$ cat src/rtl/frame_tx_arbiter_pkg.sv
// Shared types and constants for the frame transmitter arbiter.
//   payload_t        : frame payload handed from a source to the transmitter
//   state_t          : arbiter FSM states
//   PAYLOAD_TYPE_*   : payload type codes used at the top-level hookup
//   REQ_IDX_*        : fixed requester slot assignments
package frame_tx_arbiter_pkg;

  localparam int unsigned PAYLOAD_DATA_W = 24;

  typedef struct packed {
    logic [7:0]                payload_type;
    logic [PAYLOAD_DATA_W-1:0] data;
  } payload_t;

  localparam logic [7:0]  PAYLOAD_TYPE_PULSE_ID = 8'h01;
  localparam int unsigned REQ_IDX_PULSE_ID      = 0;

  typedef enum logic [1:0] {
    ST_IDLE      = 2'd0,
    ST_SEND      = 2'd1,
    ST_WAIT_DONE = 2'd2
  } state_t;

endpackage

$ cat src/rtl/frame_tx_arbiter_rr_picker.sv
// Combinational round-robin search: first set bit of req at or after start,
// wrapping from N_BITS-1 back to 0.
//   req     : request bits
//   start   : search start position (must be < N_BITS)
//   valid_c : any request bit set
//   idx_c   : position of the selected bit (0 when none)
module rr_picker #(
  parameter int unsigned N_BITS = 3,
  parameter int unsigned IDX_W  = 2
) (
  input  logic [N_BITS-1:0] req,
  input  logic [IDX_W-1:0]  start,
  output logic              valid_c,
  output logic [IDX_W-1:0]  idx_c
);

  // Walk offsets from farthest to nearest so the nearest hit wins.
  always_comb begin
    int p;
    valid_c = 1'b0;
    idx_c   = '0;
    p       = 0;
    for (int o = int'(N_BITS) - 1; o >= 0; o--) begin
      p = int'(start) + o;
      if (p >= int'(N_BITS)) p = p - int'(N_BITS);
      if (req[p]) begin
        valid_c = 1'b1;
        idx_c   = IDX_W'(p);
      end
    end
  end

endmodule

$ cat src/rtl/frame_tx_arbiter.sv
// Shares one frame transmitter between N_REQ payload sources.
// Index 0 (pulse-ID) has priority, limited by a starvation guard; indices
// 1..N_REQ-1 are served round-robin. One frame in flight at a time.
//   clk_i, reset_ni : clock, async active-low reset
//   req_i/payload_i : per-source request and payload (held until ack)
//   ack_o           : one-cycle accept pulse per source
//   tx_ready_i      : transmitter idle (sampled in IDLE only)
//   tx_start_o      : one-cycle start pulse, tx_payload_o valid with it
//   tx_done_i       : frame complete pulse (honoured in WAIT_DONE only)
//   grant_idx_o     : current/last granted source
//   busy_o          : arbiter not idle
//   timeout_o       : one-cycle pulse when tx_done_i never arrived
//   frames_sent_o   : completed frame count, wraps
module frame_tx_arbiter
  import frame_tx_arbiter_pkg::*;
#(
  parameter int unsigned N_REQ          = 4,
  parameter int unsigned STARVE_LIMIT   = 4,
  parameter int unsigned TIMEOUT_CYCLES = 100000
) (
  input  logic                       clk_i,
  input  logic                       reset_ni,
  input  logic [N_REQ-1:0]           req_i,
  input  payload_t [N_REQ-1:0]       payload_i,
  output logic [N_REQ-1:0]           ack_o,
  input  logic                       tx_ready_i,
  output logic                       tx_start_o,
  output payload_t                   tx_payload_o,
  input  logic                       tx_done_i,
  output logic [$clog2(N_REQ)-1:0]   grant_idx_o,
  output logic                       busy_o,
  output logic                       timeout_o,
  output logic [15:0]                frames_sent_o
);

  localparam int unsigned IDX_W   = $clog2(N_REQ);
  localparam int unsigned SC_W    = $clog2(STARVE_LIMIT + 1);
  localparam int unsigned TO_W    = $clog2(TIMEOUT_CYCLES);
  localparam int unsigned RR_BITS = N_REQ - 1;

  state_t            state;
  logic [IDX_W-1:0]  rr_ptr;      // next round-robin index to consider (1..N_REQ-1)
  logic [SC_W-1:0]   starve_cnt;  // consecutive index-0 grants with others waiting
  logic [TO_W-1:0]   to_cnt;

  logic              others_c;
  logic              pick0_c;
  logic              rr_valid_c;
  logic [IDX_W-1:0]  rr_idx_c;
  logic [IDX_W-1:0]  win_c;
  logic [IDX_W-1:0]  next_ptr_c;

  assign others_c = |req_i[N_REQ-1:1];

  // Round-robin over indices 1..N_REQ-1, mapped to picker bits 0..N_REQ-2.
  rr_picker #(
    .N_BITS (RR_BITS),
    .IDX_W  (IDX_W)
  ) u_rr_picker (
    .req     (req_i[N_REQ-1:1]),
    .start   (rr_ptr - IDX_W'(1)),
    .valid_c (rr_valid_c),
    .idx_c   (rr_idx_c)
  );

  // Pulse-ID wins unless it has starved the others for STARVE_LIMIT frames.
  assign pick0_c = req_i[REQ_IDX_PULSE_ID] &&
                   !((starve_cnt == SC_W'(STARVE_LIMIT)) && others_c);
  assign win_c   = pick0_c ? IDX_W'(REQ_IDX_PULSE_ID) : rr_idx_c + IDX_W'(1);

  // Pointer just past the last grant, wrapping N_REQ back to 1.
  assign next_ptr_c = (grant_idx_o == IDX_W'(N_REQ - 1)) ? IDX_W'(1)
                                                         : grant_idx_o + IDX_W'(1);

  // Arbiter FSM with registered outputs.
  always_ff @(posedge clk_i or negedge reset_ni) begin
    if (!reset_ni) begin
      state         <= ST_IDLE;
      rr_ptr        <= IDX_W'(1);
      starve_cnt    <= '0;
      to_cnt        <= '0;
      ack_o         <= '0;
      tx_start_o    <= 1'b0;
      tx_payload_o  <= '0;
      grant_idx_o   <= '0;
      busy_o        <= 1'b0;
      timeout_o     <= 1'b0;
      frames_sent_o <= '0;
    end else begin
      ack_o      <= '0;
      tx_start_o <= 1'b0;
      timeout_o  <= 1'b0;
      unique case (state)
        ST_IDLE: begin
          if (tx_ready_i && (pick0_c || rr_valid_c)) begin
            tx_payload_o <= payload_i[win_c];
            grant_idx_o  <= win_c;
            ack_o        <= N_REQ'(1) << win_c;
            tx_start_o   <= 1'b1;
            busy_o       <= 1'b1;
            state        <= ST_SEND;
          end
        end
        ST_SEND: begin
          to_cnt <= '0;
          state  <= ST_WAIT_DONE;
        end
        ST_WAIT_DONE: begin
          if (tx_done_i) begin
            frames_sent_o <= frames_sent_o + 16'd1;
            if (grant_idx_o != IDX_W'(REQ_IDX_PULSE_ID)) begin
              rr_ptr     <= next_ptr_c;
              starve_cnt <= '0;
            end else if (others_c) begin
              if (starve_cnt != SC_W'(STARVE_LIMIT)) starve_cnt <= starve_cnt + SC_W'(1);
            end else begin
              starve_cnt <= '0;
            end
            busy_o <= 1'b0;
            state  <= ST_IDLE;
          end else if (to_cnt == TO_W'(TIMEOUT_CYCLES - 1)) begin
            // Abort; still move the pointer so a stuck source cannot hog the link.
            timeout_o <= 1'b1;
            if (grant_idx_o != IDX_W'(REQ_IDX_PULSE_ID)) rr_ptr <= next_ptr_c;
            busy_o <= 1'b0;
            state  <= ST_IDLE;
          end else begin
            to_cnt <= to_cnt + TO_W'(1);
          end
        end
        default: begin
          busy_o <= 1'b0;
          state  <= ST_IDLE;
        end
      endcase
    end
  end

endmodule

$ cat config.mk
export PLATFORM = asap7
export DESIGN_NAME = frame_tx_arbiter
export DESIGN_NICKNAME = d
export VERILOG_FILES = /design/src/rtl/frame_tx_arbiter_pkg.sv /design/src/rtl/frame_tx_arbiter_rr_picker.sv /design/src/rtl/frame_tx_arbiter.sv
export SDC_FILE = /design/constraint.sdc
export NUM_CORES = 1
export LEC_CHECK = 0
export BUFFER_PORTS_ARGS = -buffer_cell BUFx2_ASAP7_75t_R
export CAP_MARGIN = 40
export CORE_MARGIN = 2
export CORE_UTILIZATION = 31
export CORNER = BC
export CTS_BUF_LIST = BUFx8_ASAP7_75t_R
export DETAILED_ROUTE_END_ITERATION = 6
export RECOVER_POWER = 25
export SLEW_MARGIN = 20
export SYNTH_ARGS = -nofsm -noshare
export SYNTH_HDL_FRONTEND = slang
export SYNTH_SLANG_ARGS = --single-unit
$ cat constraint.sdc
# times in ps, capacitances in fF
create_clock -name clk_i -period 310 [get_ports clk_i]
set_input_delay 31 -clock clk_i [delete_from_list [all_inputs] [get_ports clk_i]]
set_output_delay 31 -clock clk_i [all_outputs]
set_load 5 [all_outputs]
# Word-level counts from Yosys, hierarchy flattened
# Index checks and enable logic that the tools add are counted.
# op_classes
add_sub_neg	11
multipliers	0
div_mod_pow	0
order_cmp	7
eq_ne	11
shifts	1
mux	46
bitwise	1
reduce_logical	17
# ops
op	n
32-bit 2-to-1 mux	4
32-bit by 4-bit < comparator with 1-bit output, second input constant	3
32-bit binary-select mux with 2-bit select	1
32-bit by 3-bit greater-or-equal comparator with 1-bit output, second input constant	2
32-bit by 3-bit subtractor with 32-bit output, second input constant	2
17-bit 2-to-1 mux	2
17-bit one-hot mux with 2 select lines	1
2-bit 2-to-1 mux	11
17-bit by 1-bit adder with 17-bit output, second input constant	1
17-bit == test, second input constant	1
1-bit 2-to-1 mux	17
16-bit by 1-bit adder with 16-bit output, second input constant	1
3-bit 2-to-1 mux	3
3-bit AND reduction	3
4-bit 2-to-1 mux	2
2-bit AND reduction	4
1-bit binary-select mux with 2-bit select	3
2-bit != test, second input constant	3
3-bit != test, second input constant	2
2-bit one-hot mux with 3 select lines	1
2-bit nonzero test	3
2-bit by 1-bit adder with 2-bit output, second input constant	2
2-bit == test, second input constant	2
1-bit by 2-bit left shift with 4-bit output, first input constant	1
17 further kinds	19
# word_totals
ff_bits	81
latchBits	0
ramBits	0
romBits	0
input_bits	136
output_inout_bits	57
elab_cells	106
memories	0

# Depth between registers and ports, before layout
# Gate-level depths: netlist of the first run.
# logic_depth
depth_word	15
ltp_mapped	8
ltp_nobuf	6

# Hierarchy
# Synthesis of the first run repeated with hierarchy kept, for this count alone.
# unflattened
hier_cells	549
hier_area_um2	75.641
# by_module_without_submodules
module	instances	cells_each	area_per_inst_um2	seq_area_each_um2
frame_tx_arbiter	1	540	74.781	30.705
rr_picker	1	9	0.860	0.000

# Worst setup path before layout of the first run
# OpenSTA, ideal clock, no wires.
# synth_timing
kind	register -> register
startpoint	register frames_sent_o[1]
endpoint	register frames_sent_o[15]
t_arrival_ps	224.2
required_ps	294.4
setup_slack_ps	70.2
path_stages_with_launch	7
n_path_buf	0
period_less_slack_ps	239.8
path_cell_list	DFFASRHQNx1 OR3x1 OR4x1 OR4x2 OR4x1 OR4x1 XNOR2x1
# synth_via
elab_chain_len	1
# synth_lines
element	line	rtl
start: declaration	frame_tx_arbiter.sv:33	output logic [15:0] frames_sent_o
start signal: assignment	frame_tx_arbiter.sv:110	frames_sent_o <= frames_sent_o + 16'd1;
16-bit by 1-bit adder with 16-bit output	frame_tx_arbiter.sv:110	
# Every way passes these cells.
# A chain may end at the register's enable or synchronous reset.

# Worst setup path after layout of the first run
# layout_timing
startpoint	register starve_cnt[0]
endpoint	register tx_payload_o[7] (netlist bit)
# layout_via
elab_chain_len	7
word_cells_on_any_way	10
# layout_lines
element	line	rtl
start: declaration	frame_tx_arbiter.sv:43	logic [SC_W-1:0] starve_cnt;
start signal: assignment	frame_tx_arbiter.sv:115	if (starve_cnt != SC_W'(STARVE_LIMIT)) starve_cnt <= starve_cnt + SC_W'(1);
3-bit == test (*)	frame_tx_arbiter.sv:68	!((starve_cnt == SC_W'(STARVE_LIMIT)) && others_c);
1-bit logical AND (*)	frame_tx_arbiter.sv:68	
1-bit zero test (*)	frame_tx_arbiter.sv:68	
1-bit logical AND (*)	frame_tx_arbiter.sv:67	assign pick0_c = req_i[REQ_IDX_PULSE_ID] &&
2-bit 2-to-1 mux or 1-bit logical OR (tied branches)	frame_tx_arbiter.sv:69, frame_tx_arbiter.sv:95	
32-bit binary-select mux with 2-bit select or 1-bit logical AND (tied branches)	frame_tx_arbiter.sv:96, frame_tx_arbiter.sv:95	
32-bit 2-to-1 mux (implied by the code) or 2-bit AND reduction (tied branches)	-	
end signal: assignment	frame_tx_arbiter.sv:96	tx_payload_o <= payload_i[win_c];
end: declaration	frame_tx_arbiter.sv:28	output payload_t tx_payload_o,
# Mark *: on every way between the ends. The rest lies on a longest branch, timed or not. The select of a mux whose other input is x is not followed.

==> results of run 1 <==
==> layer usage <==
layer / vias up / global-route usage [%]
M4: 95 / 3.29
M7: - / 0
M3: 463 / 10.5
M6: 0 / 0
M2: 3322 / 16.3
M1: 2297 / -
M5: 0 / 3.26
==> metrics by stage <==
step / utilization [%] / hold WS (ps)
6_report: 41.5 / 11.2
5_1_grt: 41.5 / 12.1
4_1_cts: 41.6 / 11.4
3_5_place_dp: 40.6 / 39.2
3_3_place_gp: 40.6 / 39.2
2_1_floorplan: - / 5.21
==> state kept, by name, summed over array words and instances, names as in the netlist <==
register and cells:
tx_payload_o 32, frames_sent_o 16, state 2, tx_start_o 1, to_cnt 17, ack_o 4
rr_ptr 2, busy_o 1, timeout_o 1, starve_cnt 3, grant_idx_o 2
==> final timing paths <==
| kind | start | to | slack (ps) |
|---|---|---|---|
| max | starve_cnt[0] | tx_payload_o[7] | 52 |
| min | reset_ni | tx_payload_o[23] | 11 |
| max reg2reg | starve_cnt[0] | tx_payload_o[7] | 52 |
| min reg2reg | busy_o | busy_o | 39 |
| max in group asynchronous | reset_ni | frames_sent_o[5] | 223 |
| min in group clk_i | payload_i[107] | tx_payload_o[11] | 14 |
==> kinds of logic after synthesis <==
family          Yosys count
buf+inv                 113
simple gates            205
other cells               1
xor+xnor                 18
compound gates          111
flops                    81
==> where the power goes <==
| part | internal [mW] | switching (mW) | total [mW] |
|---|---|---|---|
| Combinational | 0.464 | 0.563 | 1.03 |
| Clock | 0.164 | 0.142 | 0.307 |
| Sequential | 0.538 | 0.122 | 0.661 |
| Total | 1.17 | 0.827 | 1.99 |
==> worst max-delay path: cells and delay by family, from the launching register on <==
kind / cells / cell delay, ps
and+or+nand+nor: 4 / 128
AOI/OAI and AO/OA: 1 / 20
buffers and inverters: 1 / 29
DFF: 1 / 58
==> placed cells by master (no fill, tap or decap), drive strengths merged <==
cell type and instances:
OR4 13, AO21 11, AND4 4, BUF 216, NAND2 34, AND3 42
AOI211 2, NOR2 7, XNOR2 14, AOI21 1, NOR3 3, OAI21 16
DFFASRHQN 81, AO31 2, OR3 49, AOI22 2, AO221 1, OA31 1
OA33 31, AND5 3, INV 78, OA22 1, OA21 2, TIEHI 81
OR2 7, XOR2 4, AND2 43, OA211 41
==> final cells by class <==
| cell class | instances | area, µm² |
|---|---|---|
| clock buffer | 11 | 1.92 |
| clock inverter | 4 | 0.233 |
| fill | 1177 | 132 |
| inverter | 74 | 3.24 |
| multi-input combinational | 334 | 35.5 |
| sequential | 81 | 30.7 |
| tap | 110 | 3.21 |
| tie | 81 | 3.54 |
| timing repair buffer | 205 | 15.3 |
==> reports/qor.csv, run 1 <==
metric,value,unit
top cell type's share of synthesized area,42.5,%
CP Cell Sequence,"AND4x1, BUFx3, OR2x2, AND3x1, OR3x1, OA211x2",
postcts setup bufs,0,
final WL,2150,µm
Die X-Extent,19.3,µm
GR Util All Layers,6.70,%
Synth cell types,30,
worst skew pair latency,41,ps
"Reg clk slew, reported paths",13,ps
core area,225,µm²
CP Max Fanout,35,
Final Skew,2.90,ps
yosys warns,1,
NumNets Final,922,
WL per Instance,2.38,µm
synthesized area,72.3,µm²
crit path time final,258,ps
outcome,completed,
slew of the pin with the lowest slew margin,125,ps
largest net degree at the start of global routing,70,
mean post-synth cell area,0.137,µm²
Synth Register Bits,81,
CP Launch Type,flop,
Remaining DRCs,0,
"Slew Viols, Final",0,
IO Port Bufs,192,
CTS tree,done,
Syn Inst Count,529,
Vias,6177,
Detailed Routing Iterations Pass 1,4,
global route overflow,0,
"non-filler cells, final",900,
CP Capture Type,flop,
Via density,6.86,
CTS root buffer,BUFx8,
Tot Pwr,1.99,mW
Post-synth ARST share,100,%
die area,371,µm²
setup ws final,51.5,ps
main combinational cell family by area after synthesis,simple AND/OR/NAND/NOR gates,
Worst path max stage delay,58,ps
cell accounting for the most synthesized area,DFFASRHQNx1,
Critical Path RT,336,ps
Place WS,42.2,ps
final setup vio count,0,
# diodes,0,
share of the yosys chip area belonging to registers,42.5,%
num rows,55,
Detailed Route Iter0 Violations,212,
proportion of layout cells with a drive suffix above 1,46.1,%
cell area after layout,93.6,µm²
Post-CTS Hold Fix Bufs,1,
worst ir drop on vdd,4.30,mV
FF-to-FF path depth,6,
adder-cell share of the synthesized area,0,%
"count leader, synth",DFFASRHQNx1,
M4 WL post-DR,345,µm
max layer used,M5,
# IOs,193,
Max-cap violations,0,
M2 WL,828,µm
CTS buffer count,9,
WS Path Type,reg -> reg,
RSZ-0062 raised after global routing,false,
dpl cells,884,
leakage,47.6,nW
H-tree Lvls,3,
setup TNS,0,ps
Critical Path Slowest Stage Cell,OR2x2,
Critical Path AT,285,ps
first-pass GRT wire length,3140,µm
Placed Instance Area,91.4,µm²
routability cong.,0.552,
initial core utilization,32.1,%
Area contributors post-synth,"DFFASRHQNx1 42%, OA211x2 6.6%, OA33x2 6.3%",
DPL Wire Length,1610,µm
post-route ant nets,0,
Longest Clk Path Bufs,2,
Tcrit/Tclk final,83.4,%
M3 wire len,823,µm
worst min path class,in -> async,
xor and xnor area share after synthesis,4.03,%
final hold viol count,0,
Peak Freq,3870,MHz
Post-synth top cells,"81 x DFFASRHQNx1, 74 x INVx1, 49 x OR3x1, 43 x AND2x2, 42 x AND3x1",
post-synthesis compound-gate area fraction,19.5,%
power per cell area,21300,nW/µm²
slew margin rel.,61.0,%
CTS sink count,81,
Area Overhead vs Synth,29.4,%
PostCTS Resize Cnt,0,
ys flop type,DFFASRHQNx1,
die height,19.3,µm
vias in the first global route,5415,
simple-gate share of the synthesized area,25.6,%
(Power assumes the default switching activity.)
==> run 2: changes to the inputs <==
==> constraint.sdc (replaced) <==
# times in ps, capacitances in fF
create_clock -name clk_i -period 220 [get_ports clk_i]
set_input_delay 22 -clock clk_i [delete_from_list [all_inputs] [get_ports clk_i]]
set_output_delay 22 -clock clk_i [all_outputs]
set_load 5 [all_outputs]
==> run 2 against run 1 <==
  * Flip-flop and latch count stayed put
  * Clock skew about the same
  * Non-clock buffer count increased by 36
  * Highest routed layer unchanged
  * Fmax increased by 20%
  * Via count grew 1.5%
  * First-iteration DRC count shrank 0.47%
  * Critical path type unchanged
  * Sequential share of layout area fell by 1.2 points
==> reports/qor.csv, run 2 (synthesis results as in run 1) <==
metric,value,unit,change
outcome,completed,,unchanged
Critical Path RT,248,ps,was 336 ps
Area Overhead vs Synth,34.5,%,was 29.4%
# diodes,0,,unchanged
CP Max Fanout,4,,was 35
worst min path class,in -> async,,unchanged
proportion of layout cells with a drive suffix above 1,48.7,%,was 46.1%
Die X-Extent,19.3,µm,unchanged
global route overflow,0,,unchanged
final WL,2110,µm,was 2150 µm
Critical Path AT,242,ps,was 285 ps
final hold viol count,0,,unchanged
routability cong.,0.544,,was 0.552
NumNets Final,958,,was 922
"Reg clk slew, reported paths",14,ps,was 13 ps
GR Util All Layers,6.64,%,was 6.70%
most frequent cells in the layout,"195 x BUFx2, 81 x DFFASRHQNx1, 81 x TIEHIx1",,unchanged
Clock Power Share,15.1,%,was 15.4%
largest net degree at the start of global routing,48,,was 70
Reg2Reg Setup Slack,5,ps,was 52 ps
switch share,41.3,%,was 41.5%
P_int,1.71,mW,was 1.17 mW
Longest Clk Path Bufs,2,,unchanged
Final Skew,2.92,ps,was 2.90 ps
CP Capture Type,flop,,unchanged
Remaining DRCs,0,,unchanged
Via density,6.69,,was 6.86
"Core Util, Final",43.2,%,was 41.5%
worst skew pair latency,42,ps,was 41 ps
die area,371,µm²,unchanged
global-route layer with the greatest usage,M2,,unchanged
worst ir drop on vdd,6.69,mV,was 4.30 mV
FF-to-FF End,frames_sent_o[15],,was tx_payload_o[7]
post-route ant nets,0,,unchanged
dpl cells,915,,was 884
biggest regs,"tx_payload_o: 32 flops, to_cnt: 17 flops, frames_sent_o: 16 flops",,unchanged
FF-to-FF path depth,6,,unchanged
slew margin rel.,63.4,%,was 61.0%
final setup vio count,0,,unchanged
Sw Pwr,1.20,mW,was 0.827 mW
Tcrit/Tclk final,97.6,%,was 83.4%
Peak Freq,4660,MHz,was 3870 MHz
num rows,55,,unchanged
Reg power frac,30.8,%,was 33.1%
WL per Instance,2.25,µm,was 2.38 µm
Vias,6267,,was 6177
flip-flop count of the largest register after layout,32,,unchanged
"non-filler cells, final",937,,was 900
CTS tree,done,,unchanged
CTS root buffer,BUFx8,,unchanged
die height,19.3,µm,unchanged
M2 Usage GRT,15.4,%,was 16.3%
Combinational Power Share,54.1,%,was 51.5%
IO Port Bufs,192,,unchanged
power per cell area,30000,nW/µm²,was 21300 nW/µm²
"Slew Viols, Final",0,,unchanged
GR Util M4,3.40,%,was 3.29%
CTS buffer count,9,,unchanged
Top reg by flops,tx_payload_o,,unchanged
CP Launch Type,flop,,unchanged
RSZ-0062 raised after global routing,true,,was false
Max-cap violations,0,,unchanged
"leading cell type in the layout, fill and taps excluded",BUFx2,,unchanged
crit path time final,215,ps,was 258 ps
CTS sink count,81,,unchanged
WS Path Type,reg -> reg,,unchanged
H-tree Lvls,3,,unchanged
M3 usage,11.2,%,was 10.5%
initial core utilization,32.1,%,unchanged
DPL Wire Length,1620,µm,was 1610 µm
slew of the pin with the lowest slew margin,117,ps,was 125 ps
leakage,52.5,nW,was 47.6 nW
first-pass GRT wire length,3140,µm,about the same
worst r2r src,frames_sent_o[1],,was starve_cnt[0]
Detailed Route Iter0 Violations,211,,was 212
Detailed Routing Iterations Pass 1,4,,unchanged
core area,225,µm²,unchanged
vias in the first global route,5707,,was 5415
# IOs,193,,unchanged
## run 2: cell count changes in the layout (fill, tap and decap cells not counted), sizes merged
cell / before / now
INV: 78 / 80
BUF: 216 / 251
## run 2: metrics by stage
| step | instance area, µm² | TNS [ps] | total power, mW | setup WS (ps) | hold slack [ps] |
|---|---|---|---|---|---|
| after floorplan | 75.8 | -40.9 | 2.06 | -17.5 | -3.79 |
| after global placement | 94.5 | 0 | 2.47 | 3.12 | 36.1 |
| after detailed placement | 94.5 | 0 | 2.48 | 1.88 | 36.3 |
| after CTS | 96.9 | 0 | 2.92 | 1.37 | 1.51 |
| after global routing | 97.3 | -2.00 | 3.03 | -1.18 | -0.284 |
| final | 97.3 | 0 | 2.92 | 5.33 | 0.266 |
## run 2: per-layer routing
metal	part of all wire [%]	up-vias	wire, µm
M1	-	2371	-
M2	38	3402	802
M3	40	407	851
M4	15	87	313
M5	6.6	0	138
M6	0	0	0
M7	0	-	0
## run 2: worst max path at each step
| stage | startpoint | endpoint | slack, ps | cells past startpoint |
|---|---|---|---|---|
| 2_1_floorplan | frames_sent_o[0] | frames_sent_o[15] | -17 | 6 |
| 3_3_place_gp | state[0] | frames_sent_o[15] | 3 | 6 |
| 3_5_place_dp | state[0] | frames_sent_o[15] | 2 | 6 |
| 4_1_cts | frames_sent_o[1] | frames_sent_o[15] | 1 | 6 |
| 5_1_grt | frames_sent_o[1] | frames_sent_o[13] | -1 | 7 |
| 6_report | frames_sent_o[1] | frames_sent_o[15] | 5 | 6 |
## run 2: layout make-up
type                    instances  area, µm²
multi-input cells             334       35.5
tie cells                      81       3.54
inverters                      74       3.25
fillers                      1218        128
repair buffers                241       18.8
flip-flops and latches         81       30.7
clock inverters                 6      0.510
clock buffers                  10       1.75
well taps                     110       3.21
## run 2: power groups by stage
stage	sequential (mW)	combinational, mW	clock (mW)
after floorplan	0.916	1.14	0
after global placement	0.912	1.56	0
after detailed placement	0.912	1.56	0
after CTS	0.902	1.57	0.450
after global routing	0.912	1.65	0.467
final	0.900	1.58	0.440
## run 2: critical path, stage by stage, from the launching register on
cell	delay, ps
DFFASRHQNx1	43
OR3x1	22
OR4x1	29
OR4x2	31
OR4x1	35
OR4x1	30
XNOR2x1	10
## run 2: what timing repair did
item	in CTS	in global routing
setup buffers	0	5
endpoints found under the hold margin	21	0
pin swaps	1	8
setup endpoints to repair	1	19
gates resized for setup	1	1
gates cloned	0	0
hold buffers	1	0
==> run 3: changes to the inputs <==
--- a/config.mk
+++ b/config.mk
@@ -5,13 +5,13 @@
 export SDC_FILE = /design/constraint.sdc
 export NUM_CORES = 1
 export LEC_CHECK = 0
-export BUFFER_PORTS_ARGS = -buffer_cell BUFx2_ASAP7_75t_R
 export CAP_MARGIN = 40
 export CORE_MARGIN = 2
 export CORE_UTILIZATION = 31
 export CORNER = BC
 export CTS_BUF_LIST = BUFx8_ASAP7_75t_R
 export DETAILED_ROUTE_END_ITERATION = 6
+export DONT_BUFFER_PORTS = 1
 export RECOVER_POWER = 25
 export SLEW_MARGIN = 20
 export SYNTH_ARGS = -nofsm -noshare
==> run 3 against run 2 <==
  * Core utilization decreased by 6.1 points
  * Sequential power is 0.9% higher
  * First-iteration DRC count is 14% lower
  * Clock skew shrank 0.051 ps
  * Clock power fell by 3%
  * Power shrank 7.9%
  * Critical path type unchanged
==> reports/qor.csv, run 3 (synthesis results as in run 1) <==
metric,value,unit,change
CP top delay family,simple AND/OR/NAND/NOR gates,,unchanged
final WL,1990,µm,was 2110 µm
outcome,completed,,unchanged
Area Overhead vs Synth,15.5,%,was 34.5%
CTS buffer count,9,,unchanged
NumNets Final,770,,was 958
"Slew Viols, Final",0,,unchanged
vias in the first global route,5069,,was 5707
post-route ant nets,0,,unchanged
initial core utilization,32.1,%,unchanged
CTS tree,done,,unchanged
setup ws final,1.62,ps,was 5.33 ps
CP Cell Sequence,"OR3x1, OR4x1, OR4x2, OR4x1, OR4x1, XNOR2x1",,unchanged
most frequent cells in the layout,"81 x DFFASRHQNx1, 81 x TIEHIx1, 75 x INVx1",,"was 195 x BUFx2, 81 x DFFASRHQNx1, 81 x TIEHIx1"
Max-cap violations,0,,unchanged
routability cong.,0.537,,was 0.544
Longest Clk Path Bufs,2,,unchanged
Die X-Extent,19.3,µm,unchanged
flip-flop count of the largest register after layout,32,,unchanged
"Reg clk slew, reported paths",14,ps,about the same
slew of the pin with the lowest slew margin,286,ps,was 117 ps
worst ir drop on vdd,6.06,mV,was 6.69 mV
Peak Freq,4580,MHz,was 4660 MHz
DPL Wire Length,1520,µm,was 1620 µm
Vias,5564,,was 6267
leakage,44.0,nW,was 52.5 nW
num rows,55,,unchanged
CP Max Fanout,4,,unchanged
Worst path max stage delay,43,ps,about the same
crit-path most repeated cell,OR4x1,,unchanged
WS Path Type,reg -> reg,,unchanged
die area,371,µm²,unchanged
proportion of layout cells with a drive suffix above 1,33.3,%,was 48.7%
Detailed Route Iter0 Violations,181,,was 211
Top reg by flops,tx_payload_o,,unchanged
CTS sink count,81,,unchanged
Critical Path RT,247,ps,was 248 ps
Detailed Routing Iterations Pass 1,4,,unchanged
IO Port Bufs,0,,was 192
Tcrit/Tclk final,99.3,%,was 97.6%
Critical Path AT,245,ps,was 242 ps
worst skew pair latency,42,ps,about the same
die height,19.3,µm,unchanged
global route overflow,0,,unchanged
# IOs,193,,unchanged
core area,225,µm²,unchanged
Place WS,1.53,ps,was 1.88 ps
RSZ-0062 raised after global routing,true,,unchanged
H-tree Lvls,3,,unchanged
Tot Pwr,2.69,mW,was 2.92 mW
setup TNS,0,ps,unchanged
# diodes,0,,unchanged
Remaining DRCs,0,,unchanged
CTS root buffer,BUFx8,,unchanged
GR Util All Layers,6.18,%,was 6.64%
crit path time final,218,ps,was 215 ps
CP Launch Type,flop,,unchanged
Via density,7.43,,was 6.69
first-pass GRT wire length,2910,µm,was 3140 µm
hold slack,3.14,ps,was 0.266 ps
CP Capture Type,flop,,unchanged
final setup vio count,0,,unchanged
Buf/Inv on CP,0,,unchanged
Final Skew,2.87,ps,was 2.92 ps
worst min path class,in -> reg,,was in -> async
WL per Instance,2.65,µm,was 2.25 µm
slew margin rel.,10.5,%,was 63.4%
largest net degree at the start of global routing,81,,was 48
Critical Path Slowest Stage Cell,DFFASRHQNx1,,unchanged
power per cell area,32200,nW/µm²,was 30000 nW/µm²
biggest regs,"tx_payload_o: 32 flops, to_cnt: 17 flops, frames_sent_o: 16 flops",,unchanged
final hold viol count,0,,unchanged
[run 3: cell count changes in the layout (fill, tap and decap cells not counted)]
cell    previous run  this run
BUFx10             1         0
INVx3              2         1
INVx4              0         2
BUFx2            195         9
BUFx24             0         1
INVx5              3         0
BUFx6f             8         6
INVx1             73        75
[run 3: routing by layer]
metal	up-vias	wire (µm)	track usage (%)
M2	3015	684	13.2
M1	1995	-	-
M4	95	322	3.34
M6	0	0	0
M3	459	845	11.2
M5	0	133	2.88
M7	-	0	0
[run 3: final cells by class]
type,count,area [µm²]
multi-input cells,334,35.5
inverters,74,3.24
clock buffers,10,1.75
tie cells,81,3.54
clock inverters,6,0.408
repair buffers,53,5.21
fillers,1085,142
flip-flops and latches,81,30.7
well taps,110,3.21
[run 3: final timing paths]
kind	from	to	slack, ps	cells after the start
min reg2reg	busy_o	busy_o	40	1
max in group asynchronous	reset_ni	rr_ptr[0]	63	3
max	frames_sent_o[0]	frames_sent_o[15]	2	6
min	tx_done_i	to_cnt[0]	3	3
min in group asynchronous	reset_ni	tx_payload_o[30]	53	3
max reg2reg	frames_sent_o[0]	frames_sent_o[15]	2	6
[run 3: timing repair]
action	4_1_cts	5_1_grt
endpoints found under the setup margin	1	27
hold buffers	9	0
endpoints found under the hold margin	85	0
pin swaps	1	5
cloned	0	0
setup buffers	1	6
[run 3: tightest hold or removal path, delay by kind of cell]
family	cells	cell delay [ps]
buffers and inverters	1	6
AOI/OAI and AO/OA	1	14
and+or+nand+nor	1	14
[run 3: metrics by stage]
| step | std cells | cell area [µm²] | util (%) |
|---|---|---|---|
| finish | 749 | 83.5 | 37.1 |
| CTS | 743 | 83.1 | 36.9 |
| global placement | 717 | 80.1 | 35.6 |
| global route | 749 | 83.5 | 37.1 |
| detailed placement | 717 | 80.1 | 35.6 |
| floorplan | 609 | 75.8 | - |
[run 3: power breakdown]
| group | leakage, nW | total (mW) | switching (mW) | internal [mW] |
|---|---|---|---|---|
| Clock | 1.78 | 0.426 | 0.209 | 0.217 |
| Sequential | 9.31 | 0.908 | 0.147 | 0.760 |
| Combinational | 32.9 | 1.35 | 0.786 | 0.568 |
